--- src/rtl/usb3_rx_align_descram.sv ---
// USB 3.0 RX symbol aligner/descrambler: strips SKP symbols, repacks into full beats, descrambles D-symbols.
// Latency: 3 cycles for a SKP-free stream (compact reg, accumulator, output reg); SKP removal adds latency.
// Backpressure: none; every out_valid beat must be accepted by the consumer.
//
// Ports:
//   local_clk, reset_n      : clock, async active-low reset
//   enable                  : 1 = descramble D-symbols, 0 = pass through with LFSR parked at seed
//   in_valid/in_datak/in_data    : PIPE RX beat, byte 0 earliest on the wire
//   out_valid/out_datak/out_data : repacked, descrambled beat
//   out_locked              : sticky, set by the first COM after reset
//   skp_count               : saturating count of removed SKP symbols
module usb3_rx_align_descram #(
  parameter int unsigned NSYM      = 4,
  parameter logic [7:0]  SKP_CODE  = 8'h3C,
  parameter logic [7:0]  COM_CODE  = 8'hBC,
  parameter logic [15:0] LFSR_SEED = 16'hFFFF
) (
  input  logic              local_clk,
  input  logic              reset_n,
  input  logic              enable,
  input  logic              in_valid,
  input  logic [NSYM-1:0]   in_datak,
  input  logic [8*NSYM-1:0] in_data,
  output logic              out_valid,
  output logic [NSYM-1:0]   out_datak,
  output logic [8*NSYM-1:0] out_data,
  output logic              out_locked,
  output logic [15:0]       skp_count
);

  // Depth/count width; PW slots is a power of two so DW-bit indices always land in range.
  localparam int unsigned DW = $clog2(2 * NSYM);
  localparam int unsigned PW = 2 ** DW;

  typedef logic [8:0] sym_t;  // {k flag, byte}

  // Advance the Galois LFSR by 8 shifts; returns {next state, scramble byte}.
  // Scramble bit k is taken from bit 15 before the k-th shift.
  function automatic logic [23:0] lfsr_step8(input logic [15:0] s);
    logic [15:0] l;
    logic [7:0]  b;
    l = s;
    b = '0;
    for (int k = 0; k < 8; k++) begin
      b[k] = l[15];
      l    = {l[14:0], 1'b0} ^ (l[15] ? 16'h0039 : 16'h0000);
    end
    return {l, b};
  endfunction

  // ---------------- stage 1: compact ----------------
  sym_t           w_pk [PW];
  logic [DW-1:0]  w_n;
  logic [DW-1:0]  w_nskp;
  logic [16:0]    w_skp_sum;
  sym_t           r_pk [NSYM];
  logic [DW-1:0]  r_n;

  always_comb begin
    for (int j = 0; j < PW; j++) w_pk[j] = '0;
    w_n    = '0;
    w_nskp = '0;
    for (int i = 0; i < NSYM; i++) begin
      if (in_datak[i] && (in_data[8*i +: 8] == SKP_CODE)) begin
        w_nskp = w_nskp + DW'(1);
      end else begin
        w_pk[w_n] = {in_datak[i], in_data[8*i +: 8]};
        w_n       = w_n + DW'(1);
      end
    end
    w_skp_sum = {1'b0, skp_count} + 17'(w_nskp);
  end

  // ---------------- stage 2: accumulate ----------------
  sym_t           r_acc [PW];
  sym_t           w_acc_nxt [PW];
  logic [DW-1:0]  r_d;
  logic [DW-1:0]  w_base;
  logic [DW-1:0]  w_d_nxt;
  logic           w_emit;

  always_comb begin
    w_emit = (r_d >= DW'(NSYM));
    w_base = w_emit ? (r_d - DW'(NSYM)) : r_d;
    // Drop the emitted beat from the head, then append the new symbols behind the survivors.
    for (int j = 0; j < PW; j++) begin
      if (!w_emit)            w_acc_nxt[j] = r_acc[j];
      else if (j + NSYM < PW) w_acc_nxt[j] = r_acc[j + NSYM];
      else                    w_acc_nxt[j] = '0;
    end
    for (int i = 0; i < NSYM; i++) begin
      if (DW'(i) < r_n) w_acc_nxt[w_base + DW'(i)] = r_pk[i];
    end
    w_d_nxt = w_base + r_n;
  end

  // ---------------- stage 3: descramble ----------------
  logic [15:0]       r_lfsr;
  logic [15:0]       w_lfsr;
  logic [23:0]       w_step;
  sym_t              w_sym;
  logic              w_com;
  logic [8*NSYM-1:0] w_od;
  logic [NSYM-1:0]   w_ok;

  always_comb begin
    w_lfsr = r_lfsr;
    w_step = '0;
    w_sym  = '0;
    w_com  = 1'b0;
    w_od   = '0;
    w_ok   = '0;
    for (int i = 0; i < NSYM; i++) begin
      w_sym   = r_acc[i];
      w_step  = lfsr_step8(w_lfsr);
      w_ok[i] = w_sym[8];
      if (w_sym[8] && (w_sym[7:0] == COM_CODE)) begin
        w_od[8*i +: 8] = w_sym[7:0];
        w_lfsr         = LFSR_SEED;
        w_com          = 1'b1;
      end else if (w_sym[8]) begin
        w_od[8*i +: 8] = w_sym[7:0];
        w_lfsr         = w_step[23:8];
      end else begin
        w_od[8*i +: 8] = w_sym[7:0] ^ (enable ? w_step[7:0] : 8'h00);
        w_lfsr         = w_step[23:8];
      end
    end
  end

  // ---------------- state ----------------
  always_ff @(posedge local_clk or negedge reset_n) begin
    if (!reset_n) begin
      r_n <= '0;
      for (int i = 0; i < NSYM; i++) r_pk[i] <= '0;
      r_d <= '0;
      for (int j = 0; j < PW; j++) r_acc[j] <= '0;
      r_lfsr     <= LFSR_SEED;
      out_valid  <= 1'b0;
      out_data   <= '0;
      out_datak  <= '0;
      out_locked <= 1'b0;
      skp_count  <= '0;
    end else begin
      r_n <= in_valid ? w_n : '0;
      for (int i = 0; i < NSYM; i++) r_pk[i] <= w_pk[i];
      if (in_valid) skp_count <= w_skp_sum[16] ? 16'hFFFF : w_skp_sum[15:0];
      r_d   <= w_d_nxt;
      r_acc <= w_acc_nxt;
      out_valid <= w_emit;
      if (w_emit) begin
        out_data  <= w_od;
        out_datak <= w_ok;
        if (w_com) out_locked <= 1'b1;
      end
      // The LFSR only moves with emitted beats; with descrambling off it is parked at the seed.
      if (!enable)     r_lfsr <= LFSR_SEED;
      else if (w_emit) r_lfsr <= w_lfsr;
    end
  end

endmodule

--- config.mk ---
export PLATFORM = ihp-sg13g2
export DESIGN_NAME = usb3_rx_align_descram
export DESIGN_NICKNAME = d
export VERILOG_FILES = /design/src/rtl/usb3_rx_align_descram.sv
export SDC_FILE = /design/constraint.sdc
export NUM_CORES = 1
export LEC_CHECK = 0
export ABC_AREA = 1
export BUFFER_PORTS_ARGS = -buffer_cell sg13g2_buf_4
export CAP_MARGIN = 10
export CORE_UTILIZATION = 35
export DETAILED_ROUTE_END_ITERATION = 6
export PLACE_DENSITY_LB_ADDON = 0.08
export SLEW_MARGIN = 20
export SYNTH_ARGS = -nofsm -noshare
export SYNTH_HDL_FRONTEND = slang
export SYNTH_SLANG_ARGS = --single-unit
--- constraint.sdc ---
create_clock -name local_clk -period 4.4 [get_ports local_clk]
set_input_delay 0.66 -clock local_clk [delete_from_list [all_inputs] [get_ports local_clk]]
set_output_delay 0.66 -clock local_clk [all_outputs]
set_load 0.005 [all_outputs]
==> results.md, run 1 <==
• finished with violations — run status
• fanout limit — violations in the final reports
• 38.7 mm — detailed placer's ending HPWL
• 2.20 ns — min cycle time layout
• 0.0883 — global routing usage summed across all routing layers
• 94 — number of placed I/O pins
• 14.1 um2 — mean area per synthesized cell
• 0 — count of buffers added by post-CTS timing repair for setup
• 1500 — Post-Place Cells
• 0.27 ns — longest individual stage delay on the worst path
• 1427 — Syn Nets
• 1557 — final instance count without filler cells
• 0 — total congestion overflow after global routing
• 0 — initial antenna violation count
• 0.00710 V — maximum resistive drop on vdd
• 73800 um2 — Die Outline Area
• 2.42 ns — arrival time at the worst endpoint
• 0.38 ns — Clock Latency Late Sink
• no — RSZ-0062 raised after global routing
• simple AND/OR/NAND/NOR gates — critical path's top delay family
• 1 — yosys synthesis warning count
• 0 — number of antenna cells inserted
• 0 — final-report max-slew violation count
• 7 — Worst Path Max Fanout
• 2.20 ns — PnR worst setup slack
• 272 um — y dimension of the die
• 4.62 ns — worst endpoint required time
• 272 um — Chip Width
• 0.500 — final worst path period share
• reg2reg — Crit Path Class
• register — sort of element at the end of the critical path
• 93 — I/O Buffers
• 0 — final-report setup violation count
• 0 — tap cells
• 1387 — gate count after technology mapping
• 1591 — Final nets
• 0 — cells resized by post-CTS repair
• 2160 nW — Leak Pwr
• 5 — DR pass1 iterations
• 55300 um2 — core box area
• 0 — # Max-Cap Violations
• 0.406 — Finished Core Util
• 9940 — total via count after detailed routing
• 0 ns — sum of negative setup slack
• 31.4 um — routed length per placed instance
• 17 — pin count of the biggest net entering global routing
• 0.354 — Starting Density
• 3 — largest buffer count on any clock path
• sg13g2_nand3_1 — Critical-path top delay cell
• 10300 — number of global-route vias before repair
• 3 — buffers plus inverters on the worst setup path
• 7.39 mW — post-layout power
• 0.534 — routability congestion estimate
• 454 MHz — maximum clock frequency
• 35 — Cell variety after synth
• sg13g2_nand2_1 — most repeated library cell on the critical path
• 0.00924 ns — worst clock skew on the final layout
• 329 nW/um2 — power density over the cells
• 48.9 mm — wirelength, routed
• 0.460 — Seq/Total Area, Yosys
• 0 — final hold violations
• 682 — DRC marker count from the first detailed-route iteration
• 5 — CTS HTree Levels
• register — launching element type of the critical path
• 14.7% — layout overhead on the synthesized area
• 1 — max-fanout violation count
• sg13g2_buf_8 — CTS Root Cell
• 6.38 — drt via density
• 49 — TritonCTS buffer count
• 0.451 ns — actual transition at the worst max-transition pin
• 184 — sinks on the clock net
• 62 — Row Count
• 0.820 — Slew headroom
• reg2reg — min-delay worst type
• 19600 um2 — Synth Cell Area
• 74.0 mm — first-pass GRT wire length
• 0 — count of unresolved DRC violations after routing
• 1.88 ns — Worst Setup Slack post-DPL
• 0.03 ns — clock input transition at the sequential cells of the worst setup and hold paths
• 184 — total of flip-flops plus latches after synthesis
• 0.124 — proportion of layout cells with a drive suffix above 1
• 0 — number of antenna-violating nets in the routed design
• 0 — hold buffer count at cts
• built — CTS tree
• inv_1, nor4_2, nand3_1, buf_1, nand2_1, inv_2, nand2_1, nand3_1, o21ai_1, nand3_1, o21ai_1, nand2_1, nand2_1, nand2_1, o21ai_1 — series of cell instances along the critical path
through the flow:
stage | instance area, um2 | hold WS [ns]
2_1_floorplan | 19600 | 0.191
3_3_place_gp | 20900 | 0.267
3_5_place_dp | 20900 | 0.267
4_1_cts | 22500 | 0.275
5_1_grt | 22500 | 0.286
6_report | 22500 | 0.271
cell usage after synthesis:
| master | instances | area [um2] |
|---|---|---|
| sg13g2_nand2_1 | 230 | 1670 |
| sg13g2_and3_1 | 10 | 127 |
| sg13g2_xnor2_1 | 71 | 1030 |
| sg13g2_a21oi_2 | 3 | 43.5 |
| sg13g2_a21o_1 | 8 | 102 |
| sg13g2_a22oi_1 | 41 | 445 |
| sg13g2_nor2_2 | 4 | 43.5 |
| sg13g2_inv_1 | 145 | 789 |
| sg13g2_buf_8 | 6 | 142 |
| sg13g2_nand2_2 | 17 | 185 |
| sg13g2_or2_1 | 1 | 9.07 |
| sg13g2_nand2b_1 | 16 | 145 |
| sg13g2_and2_1 | 4 | 36.3 |
| sg13g2_mux2_1 | 1 | 18.1 |
| sg13g2_nand2b_2 | 3 | 43.5 |
| sg13g2_nor2b_1 | 17 | 154 |
| sg13g2_nor4_1 | 9 | 98.0 |
| sg13g2_nor3_1 | 12 | 109 |
| sg13g2_buf_2 | 10 | 90.7 |
| sg13g2_a221oi_1 | 5 | 72.6 |
| sg13g2_buf_4 | 6 | 87.1 |
| sg13g2_o21ai_1 | 126 | 1140 |
| sg13g2_inv_4 | 3 | 32.7 |
| sg13g2_nor2b_2 | 3 | 38.1 |
| sg13g2_nand3b_1 | 5 | 63.5 |
| sg13g2_buf_1 | 49 | 356 |
| sg13g2_nor3_2 | 6 | 98.0 |
| sg13g2_a21oi_1 | 96 | 871 |
| sg13g2_xor2_1 | 17 | 247 |
| sg13g2_nor4_2 | 1 | 21.8 |
| sg13g2_nor2_1 | 130 | 943 |
| sg13g2_dfrbpq_1 | 184 | 9010 |
| sg13g2_nand4_1 | 12 | 131 |
| sg13g2_nand3_1 | 125 | 1130 |
| sg13g2_inv_2 | 11 | 79.8 |
worst paths after layout:
path / depth (start not counted) / slack, ns / start / endpoint
worst max-delay path: 15 / 2.20 / r_acc[68] / r_lfsr[8]
worst min-delay path: 1 / 0.27 / r_acc[6] / r_acc[6]
worst max register to register: 15 / 2.20 / r_acc[68] / r_lfsr[8]
worst min register to register: 1 / 0.27 / r_acc[6] / r_acc[6]
max in group asynchronous: 6 / 2.74 / reset_n / r_acc[67]
min in group asynchronous: 1 / 0.48 / reset_n / out_data[29]
placed cells by master, fill, tap and decap left out:
cell type	instances
sg13g2_nand2_1	230
sg13g2_dfrbpq_1	184
sg13g2_inv_1	153
sg13g2_nor2_1	130
sg13g2_o21ai_1	126
sg13g2_nand3_1	125
sg13g2_a21oi_1	96
sg13g2_buf_4	93
sg13g2_buf_1	91
sg13g2_xnor2_1	71
sg13g2_a22oi_1	41
sg13g2_buf_8	33
sg13g2_xor2_1	17
sg13g2_nor2b_1	17
sg13g2_nand2_2	17
sg13g2_nand2b_1	16
sg13g2_buf_16	16
sg13g2_nand4_1	12
sg13g2_nor3_1	12
sg13g2_inv_2	11
sg13g2_and3_1	10
sg13g2_nor4_1	9
sg13g2_a21o_1	8
sg13g2_nor3_2	6
sg13g2_nand3b_1	5
sg13g2_a221oi_1	5
sg13g2_and2_1	4
sg13g2_nor2_2	4
sg13g2_nand2b_2	3
sg13g2_inv_4	3
sg13g2_a21oi_2	3
sg13g2_nor2b_2	3
sg13g2_or2_1	1
sg13g2_mux2_1	1
sg13g2_nor4_2	1
area by class of cell:
class                           instances  area, um2
Fill cell                            3517      32800
Multi-Input combinational cell        973       9020
Sequential cell                       184       9010
Timing Repair Buffer                  184       2010
Clock buffer                           49       1500
Inverter                              159        902
Clock inverter                          8       43.5
layer usage:
metal / routed length (um) / share of wire / GRT usage / up-vias
Metal4: 1510 / 0.031 / 0.000466 / 2
Metal5: 13 / 0.00027 / 0 / -
Metal2: 24100 / 0.49 / 0.211 / 4696
Metal1: - / - / - / 5023
Metal3: 23300 / 0.48 / 0.148 / 219
cell families (layout without fill, tap and decap cells):
| family | count (synthesis) | after routing | share of synthesized area |
|---|---|---|---|
| mux | 1 | 1 | 0.000925 |
| compound gates | 279 | 279 | 0.136 |
| buf+inv | 230 | 400 | 0.0804 |
| xor+xnor | 88 | 88 | 0.0651 |
| flops | 184 | 184 | 0.460 |
| simple gates | 605 | 605 | 0.257 |
flip-flops by register name, indices dropped and copies added (netlist names), 4 cells and up:
signal and count:
r_pk 36, skp_count 16, out_data 32, out_datak 4
r_acc 63, r_lfsr 16, w_sym 9
where the power goes:
group / internal (mW) / total, mW / switching (mW)
Sequential: 2.70 / 2.89 / 0.186
Combinational: 1.10 / 2.87 / 1.77
Clock: 1.08 / 1.63 / 0.547
Total: 4.89 / 7.39 / 2.50
(Power assumes the default switching activity.)
==> inputs of run 2 (changes only) <==
==> constraint.sdc (replaced) <==
create_clock -name local_clk -period 2.2 [get_ports local_clk]
set_input_delay 0.33 -clock local_clk [delete_from_list [all_inputs] [get_ports local_clk]]
set_output_delay 0.33 -clock local_clk [all_outputs]
set_load 0.005 [all_outputs]
==> results.md, run 2 (synthesis gave the netlist of run 1 again) <==
• r_acc (63), r_pk (36), out_data (32) — top flop regs
• 0 — final-report max-slew violation count, unchanged
• reg2reg — Crit Path Class
• 0.818 — Slew headroom, -0.00183
• 2150 nW — Leak Pwr, -0.76%
• 1.98 ns — min cycle time layout, -0.221 ns
• 55300 um2 — core box area, unchanged
• 10300 — number of global-route vias before repair, +0.039%
• xnor2_1, xnor2_1, nand2_1, inv_2, nand2_1, nand3b_1, nand3_1, inv_1, nand2_1, nand2_1, nand2_1, nand3_1, nand3_1, nand2_1 — series of cell instances along the critical path
• built — CTS tree
• 6 — Worst Path Max Fanout, -1
• 6.39 — drt via density, +0.17%
• 1 — max-fanout violation count, unchanged
• 272 um — Chip Width, unchanged
• simple AND/OR/NAND/NOR gates — critical path's top delay family
• 10200 — total via count after detailed routing, +2.3%
• 0 — final-report setup violation count, unchanged
• 0 — final hold violations, unchanged
• 0 — total congestion overflow after global routing, unchanged
• sg13g2_nand2_1 — leading cell type in the layout, fill and taps excluded
• 5 — DR pass1 iterations, unchanged
• fanout limit — violations in the final reports
• 50.0 mm — wirelength, routed, +2.4%
• in2reg — min-delay worst type
• 0 — count of unresolved DRC violations after routing, unchanged
• 0.538 — routability congestion estimate, +0.81%
• 62 — Row Count, unchanged
• sg13g2_dfrbpq_1 — Critical-path top delay cell
• 272 um — y dimension of the die, unchanged
• 2 — buffers plus inverters on the worst setup path, -1
• 93 — I/O Buffers, unchanged
• 0.128 — proportion of layout cells with a drive suffix above 1, +0.00435
• 75.1 mm — first-pass GRT wire length, +1.5%
• 0.900 — final worst path period share, +0.400
• 0 — hold buffer count at cts, unchanged
• 0 — number of antenna cells inserted, unchanged
• r_lfsr[15] — FF-to-FF Start
• 1624 — Final nets, +2.1%
• 16.1% — layout overhead on the synthesized area
• 0.03 ns — clock input transition at the sequential cells of the worst setup and hold paths, about the same
• 0 — tap cells, unchanged
• 63 — number of flip-flops under the largest register name, unchanged
• 0.456 ns — actual transition at the worst max-transition pin, +0.00458 ns
• 0.411 — Finished Core Util, +0.00498
• r_lfsr[15] — worst setup path startpoint
• 0 — initial antenna violation count, unchanged
• 2.45 ns — worst endpoint required time, -2.17 ns
• no — RSZ-0062 raised after global routing
• 94 — number of placed I/O pins, unchanged
• 0.30 ns — longest individual stage delay on the worst path, +0.03 ns
• r_acc — register with the most flip-flops
• sg13g2_buf_8 — CTS Root Cell
• 2.23 ns — arrival time at the worst endpoint, -0.19 ns
• in_data[22] — HP Start
• sg13g2_nand2_1, sg13g2_dfrbpq_1, sg13g2_inv_1, sg13g2_nor2_1, sg13g2_o21ai_1 — commonest non-fill, non-tap cells in the layout
• 0.354 — Starting Density, unchanged
• 5 — CTS HTree Levels, unchanged
• 657 nW/um2 — power density over the cells, +100%
• 31.5 um — routed length per placed instance, +0.24%
• finished with violations — run status
• register — sort of element at the end of the critical path
• 0 ns — sum of negative setup slack, unchanged
• 49 — TritonCTS buffer count, unchanged
• 0.22 ns — worst setup slack for register-to-register paths, -1.98 ns
• 505 MHz — maximum clock frequency, +11%
• 0.38 ns — Clock Latency Late Sink, about the same
• 3 — largest buffer count on any clock path, unchanged
• 73800 um2 — Die Outline Area, unchanged
• 694 — DRC marker count from the first detailed-route iteration, +1.8%
• 0.0951 V — maximum resistive drop on vdd, +1200%
• 0 — number of antenna-violating nets in the routed design, unchanged
• 0.0900 — global routing usage summed across all routing layers, +0.00162
• 0.00916 ns — worst clock skew on the final layout, -0.0000801 ns
• 184 — sinks on the clock net, unchanged
• 17 — pin count of the biggest net entering global routing, unchanged
• 39.9 mm — detailed placer's ending HPWL, +3.1%
• 0 — # Max-Cap Violations, unchanged
• register — launching element type of the critical path
• sg13g2_nand2_1 — most repeated library cell on the critical path
==> run 2: power breakdown <==
group | internal, mW | switching [mW]
sequential | 5.40 | 0.352
clock | 2.17 | 1.11
combinational | 2.30 | 3.63
total | 9.87 | 5.09
==> run 2: cell type report <==
cell class	instances	area (um2)
fill	3531	32600
clock buffer	49	1500
clock inverter	8	43.5
inverter	159	902
timing repair buffer	217	2290
sequential	184	9010
multi-input combinational	973	9020
==> run 2: layer usage <==
layer / track usage / wire, um / vias to the layer above
Metal3: 0.148 / 23300 / 311
Metal5: 0 / 4 / -
Metal4: 0.000699 / 2350 / 2
Metal1: - / - / 5094
Metal2: 0.217 / 24300 / 4761
==> run 2: what timing repair did <==
action	4_1_cts	5_1_grt
resized for setup	0	0
setup buffers	0	3
setup endpoints to repair	0	3
==> run 2: final timing paths <==
path                                end  cells after the start
min in group asynchronous  out_data[31]                      1
setup reg to reg             r_lfsr[12]                     14
hold / removal                 r_pk[15]                      3
max in group asynchronous     r_acc[67]                      4
hold reg to reg                r_acc[8]                      1
setup / recovery             r_lfsr[12]                     14
==> run 2: stage by stage <==
step	cells	cell area [um2]	total power, mW	worst slack (ns)	hold slack (ns)
after global routing	1590	22800	15.9	0.0192	0.126
after floorplan	1387	19600	9.73	0.481	0.191
after global placement	1530	21200	11.6	0.166	0.266
after CTS	1587	22700	14.9	0.208	0.117
after detailed placement	1530	21200	11.6	0.137	0.267
final	1590	22800	15.0	0.220	0.154
==> run 2: worst register-to-register path: stages, from the launching register on <==
cell	delay [ns]
sg13g2_dfrbpq_1	0.30
sg13g2_xnor2_1	0.15
sg13g2_xnor2_1	0.19
sg13g2_nand2_1	0.16
sg13g2_inv_2	0.07
sg13g2_nand2_1	0.07
sg13g2_nand3b_1	0.06
sg13g2_nand3_1	0.25
sg13g2_inv_1	0.10
sg13g2_nand2_1	0.08
sg13g2_nand2_1	0.10
sg13g2_nand2_1	0.09
sg13g2_nand3_1	0.05
sg13g2_nand3_1	0.12
sg13g2_nand2_1	0.06
==> inputs of run 3 (changes only) <==
==> constraint.sdc (replaced) <==
create_clock -name local_clk -period 2.2 [get_ports local_clk]
set_input_delay 0.11 -clock local_clk [delete_from_list [all_inputs] [get_ports local_clk]]
set_output_delay 0.11 -clock local_clk [all_outputs]
set_load 0.005 [all_outputs]
==> results.md, run 3 (synthesis gave the netlist of run 1 again) <==
• 0.498 ns — actual transition at the worst max-transition pin, +0.0421 ns
• 0.0821 V — maximum resistive drop on vdd, -14%
• in_datak[0] — worst setup path startpoint
• built — CTS tree
• 0.541 — routability congestion estimate, +0.50%
• 94 — number of placed I/O pins, unchanged
• 49 — TritonCTS buffer count, unchanged
• 3461 — number of filler instances in the final layout, -2.0%
• sg13g2_nand2_1 — leading cell type in the layout, fill and taps excluded
• in2reg — Crit Path Class
• sg13g2_nand3_1 — most repeated library cell on the critical path
• 272 um — y dimension of the die, unchanged
• 18.8% — layout overhead on the synthesized area
• 0 — tap cells, unchanged
• 0 — number of antenna cells inserted, unchanged
• 17 — pin count of the biggest net entering global routing, unchanged
• 39.7 mm — detailed placer's ending HPWL, -0.55%
• 0 — count of unresolved DRC violations after routing, unchanged
• 93 — I/O Buffers, unchanged
• sg13g2_buf_8 — CTS Root Cell
• 0.00942 ns — worst clock skew on the final layout, +0.000266 ns
• 8 — Worst Path Max Fanout, +2
• sg13g2_nand2_1, sg13g2_dfrbpq_1, sg13g2_inv_1, sg13g2_nor2_1, sg13g2_o21ai_1 — commonest non-fill, non-tap cells in the layout
• no — RSZ-0062 raised after global routing
• 3 — largest buffer count on any clock path, unchanged
• 6.30 — drt via density, -1.5%
• in_data[3] — HP Start
• 637 nW/um2 — power density over the cells, -3.0%
• r_acc — register with the most flip-flops
• 55300 um2 — core box area, unchanged
• 0.03 ns — clock input transition at the sequential cells of the worst setup and hold paths, about the same
• 497 MHz — maximum clock frequency, -1.5%
• in2reg — min-delay worst type
• 0 — final-report setup violation count, unchanged
• 272 um — Chip Width, unchanged
• 2.26 ns — arrival time at the worst endpoint, +0.03 ns
• 0 — total congestion overflow after global routing, unchanged
• 0 — initial antenna violation count, unchanged
• 62 — Row Count, unchanged
• 5 — CTS HTree Levels, unchanged
• 0 — # Max-Cap Violations, unchanged
• 0 — number of antenna-violating nets in the routed design, unchanged
• 0 — final-report max-slew violation count, unchanged
• primary input — launching element type of the critical path
• 5 — buffers plus inverters on the worst setup path, +3
• 2.01 ns — min cycle time layout, +0.0310 ns
• 0.36 ns — longest individual stage delay on the worst path, +0.06 ns
• register — sort of element at the end of the critical path
• r_acc (63), r_pk (36), out_data (32) — top flop regs
• 2130 nW — Leak Pwr, -0.79%
• r_acc[71] — FF-to-FF Start
• 1652 — Final nets, +1.7%
• 10500 — number of global-route vias before repair, +2.6%
• simple AND/OR/NAND/NOR gates — critical path's top delay family
• dlygate4sd3_1, buf_4, inv_1, nor2_1, nand3_1, nand3_1, nand3_1, nand3_1, a21oi_2, nand2_2, inv_2, nor2b_2, nand2b_2, nor3_2, nand2_2, buf_1, o21ai_1 — series of cell instances along the critical path
• 5 — DR pass1 iterations, unchanged
• 30.9 um — routed length per placed instance, -1.7%
• 0 ns — sum of negative setup slack, unchanged
• 0.421 — Finished Core Util, +0.00951
• 73800 um2 — Die Outline Area, unchanged
• 0.914 — final worst path period share, +0.0141
• 0.0906 — global routing usage summed across all routing layers, +0.000648
• 619 — DRC marker count from the first detailed-route iteration, -11%
• 0 — final hold violations, unchanged
• 0.38 ns — Clock Latency Late Sink, about the same
• 184 — sinks on the clock net, unchanged
• 0.121 — proportion of layout cells with a drive suffix above 1, -0.00716
• sg13g2_dlygate4sd3_1 — Critical-path top delay cell
• 0.801 — Slew headroom, -0.0168
• 10200 — total via count after detailed routing, +0.24%
• 0.354 — Starting Density, unchanged
• 14.8 mW — post-layout power, -0.74%
• fanout limit — violations in the final reports
• 63 — number of flip-flops under the largest register name, unchanged
• 75.8 mm — first-pass GRT wire length, +1.0%
• 1 — max-fanout violation count, unchanged
• 2.45 ns — worst endpoint required time, about the same
• finished with violations — run status
• 50.0 mm — wirelength, routed, about the same
-- run 3: power by group --
part / internal, mW / switching [mW] / total [mW]
Sequential: 5.40 / 0.353 / 5.75
Clock: 2.17 / 1.12 / 3.29
Combinational: 2.29 / 3.51 / 5.80
-- run 3: cell type report --
cell class              count  area, um2  share of cell area
flip-flops and latches    184       9010               0.387
multi-input cells         973       9020               0.387
clock inverters             8       43.5             0.00187
inverters                 159        902              0.0387
repair buffers            245       2810               0.121
clock buffers              49       1500              0.0646
-- run 3: path summary, 6_finish.rpt --
path                            cells past startpoint  slack, ns           end
worst max register to register                     14       0.24     r_lfsr[7]
worst min-delay path                                5       0.02      r_pk[30]
min in group asynchronous                           2       0.31  out_data[25]
max in group asynchronous                           5       1.15     r_acc[21]
worst min register to register                      1       0.27      r_acc[3]
worst max-delay path                               17       0.19  skp_count[5]
-- run 3: tightest hold or removal path: stages --
cell	delay, ns
sg13g2_buf_4	0.06
sg13g2_inv_1	0.05
sg13g2_a21oi_1	0.04
sg13g2_o21ai_1	0.05
sg13g2_o21ai_1	0.06
-- run 3: through the flow --
stage / area [um2] / cells / hold slack [ns] / setup WS, ns
2_1_floorplan: 19600 / 1387 / 0.191 / 0.701
3_3_place_gp: 21100 / 1522 / 0.266 / 0.228
3_5_place_dp: 21100 / 1522 / 0.268 / 0.185
4_1_cts: 23300 / 1618 / 0.000885 / 0.224
5_1_grt: 23300 / 1618 / 0.0162 / 0.00478
6_report: 23300 / 1618 / 0.0238 / 0.189
-- run 3: timing repair --
item	4_1_cts	5_1_grt
endpoints found under the hold margin	35	0
gates resized for setup	0	0
setup endpoints to repair	0	0
hold buffers	39	0
setup buffers	0	0
-- run 3: routing by layer --
metal   vias up  GRT usage  wire (um)
Metal1     5145          -          -
Metal5        -          0          0
Metal4        0    0.00181       2130
Metal2     4760      0.217      24600
Metal3      287      0.149      23200
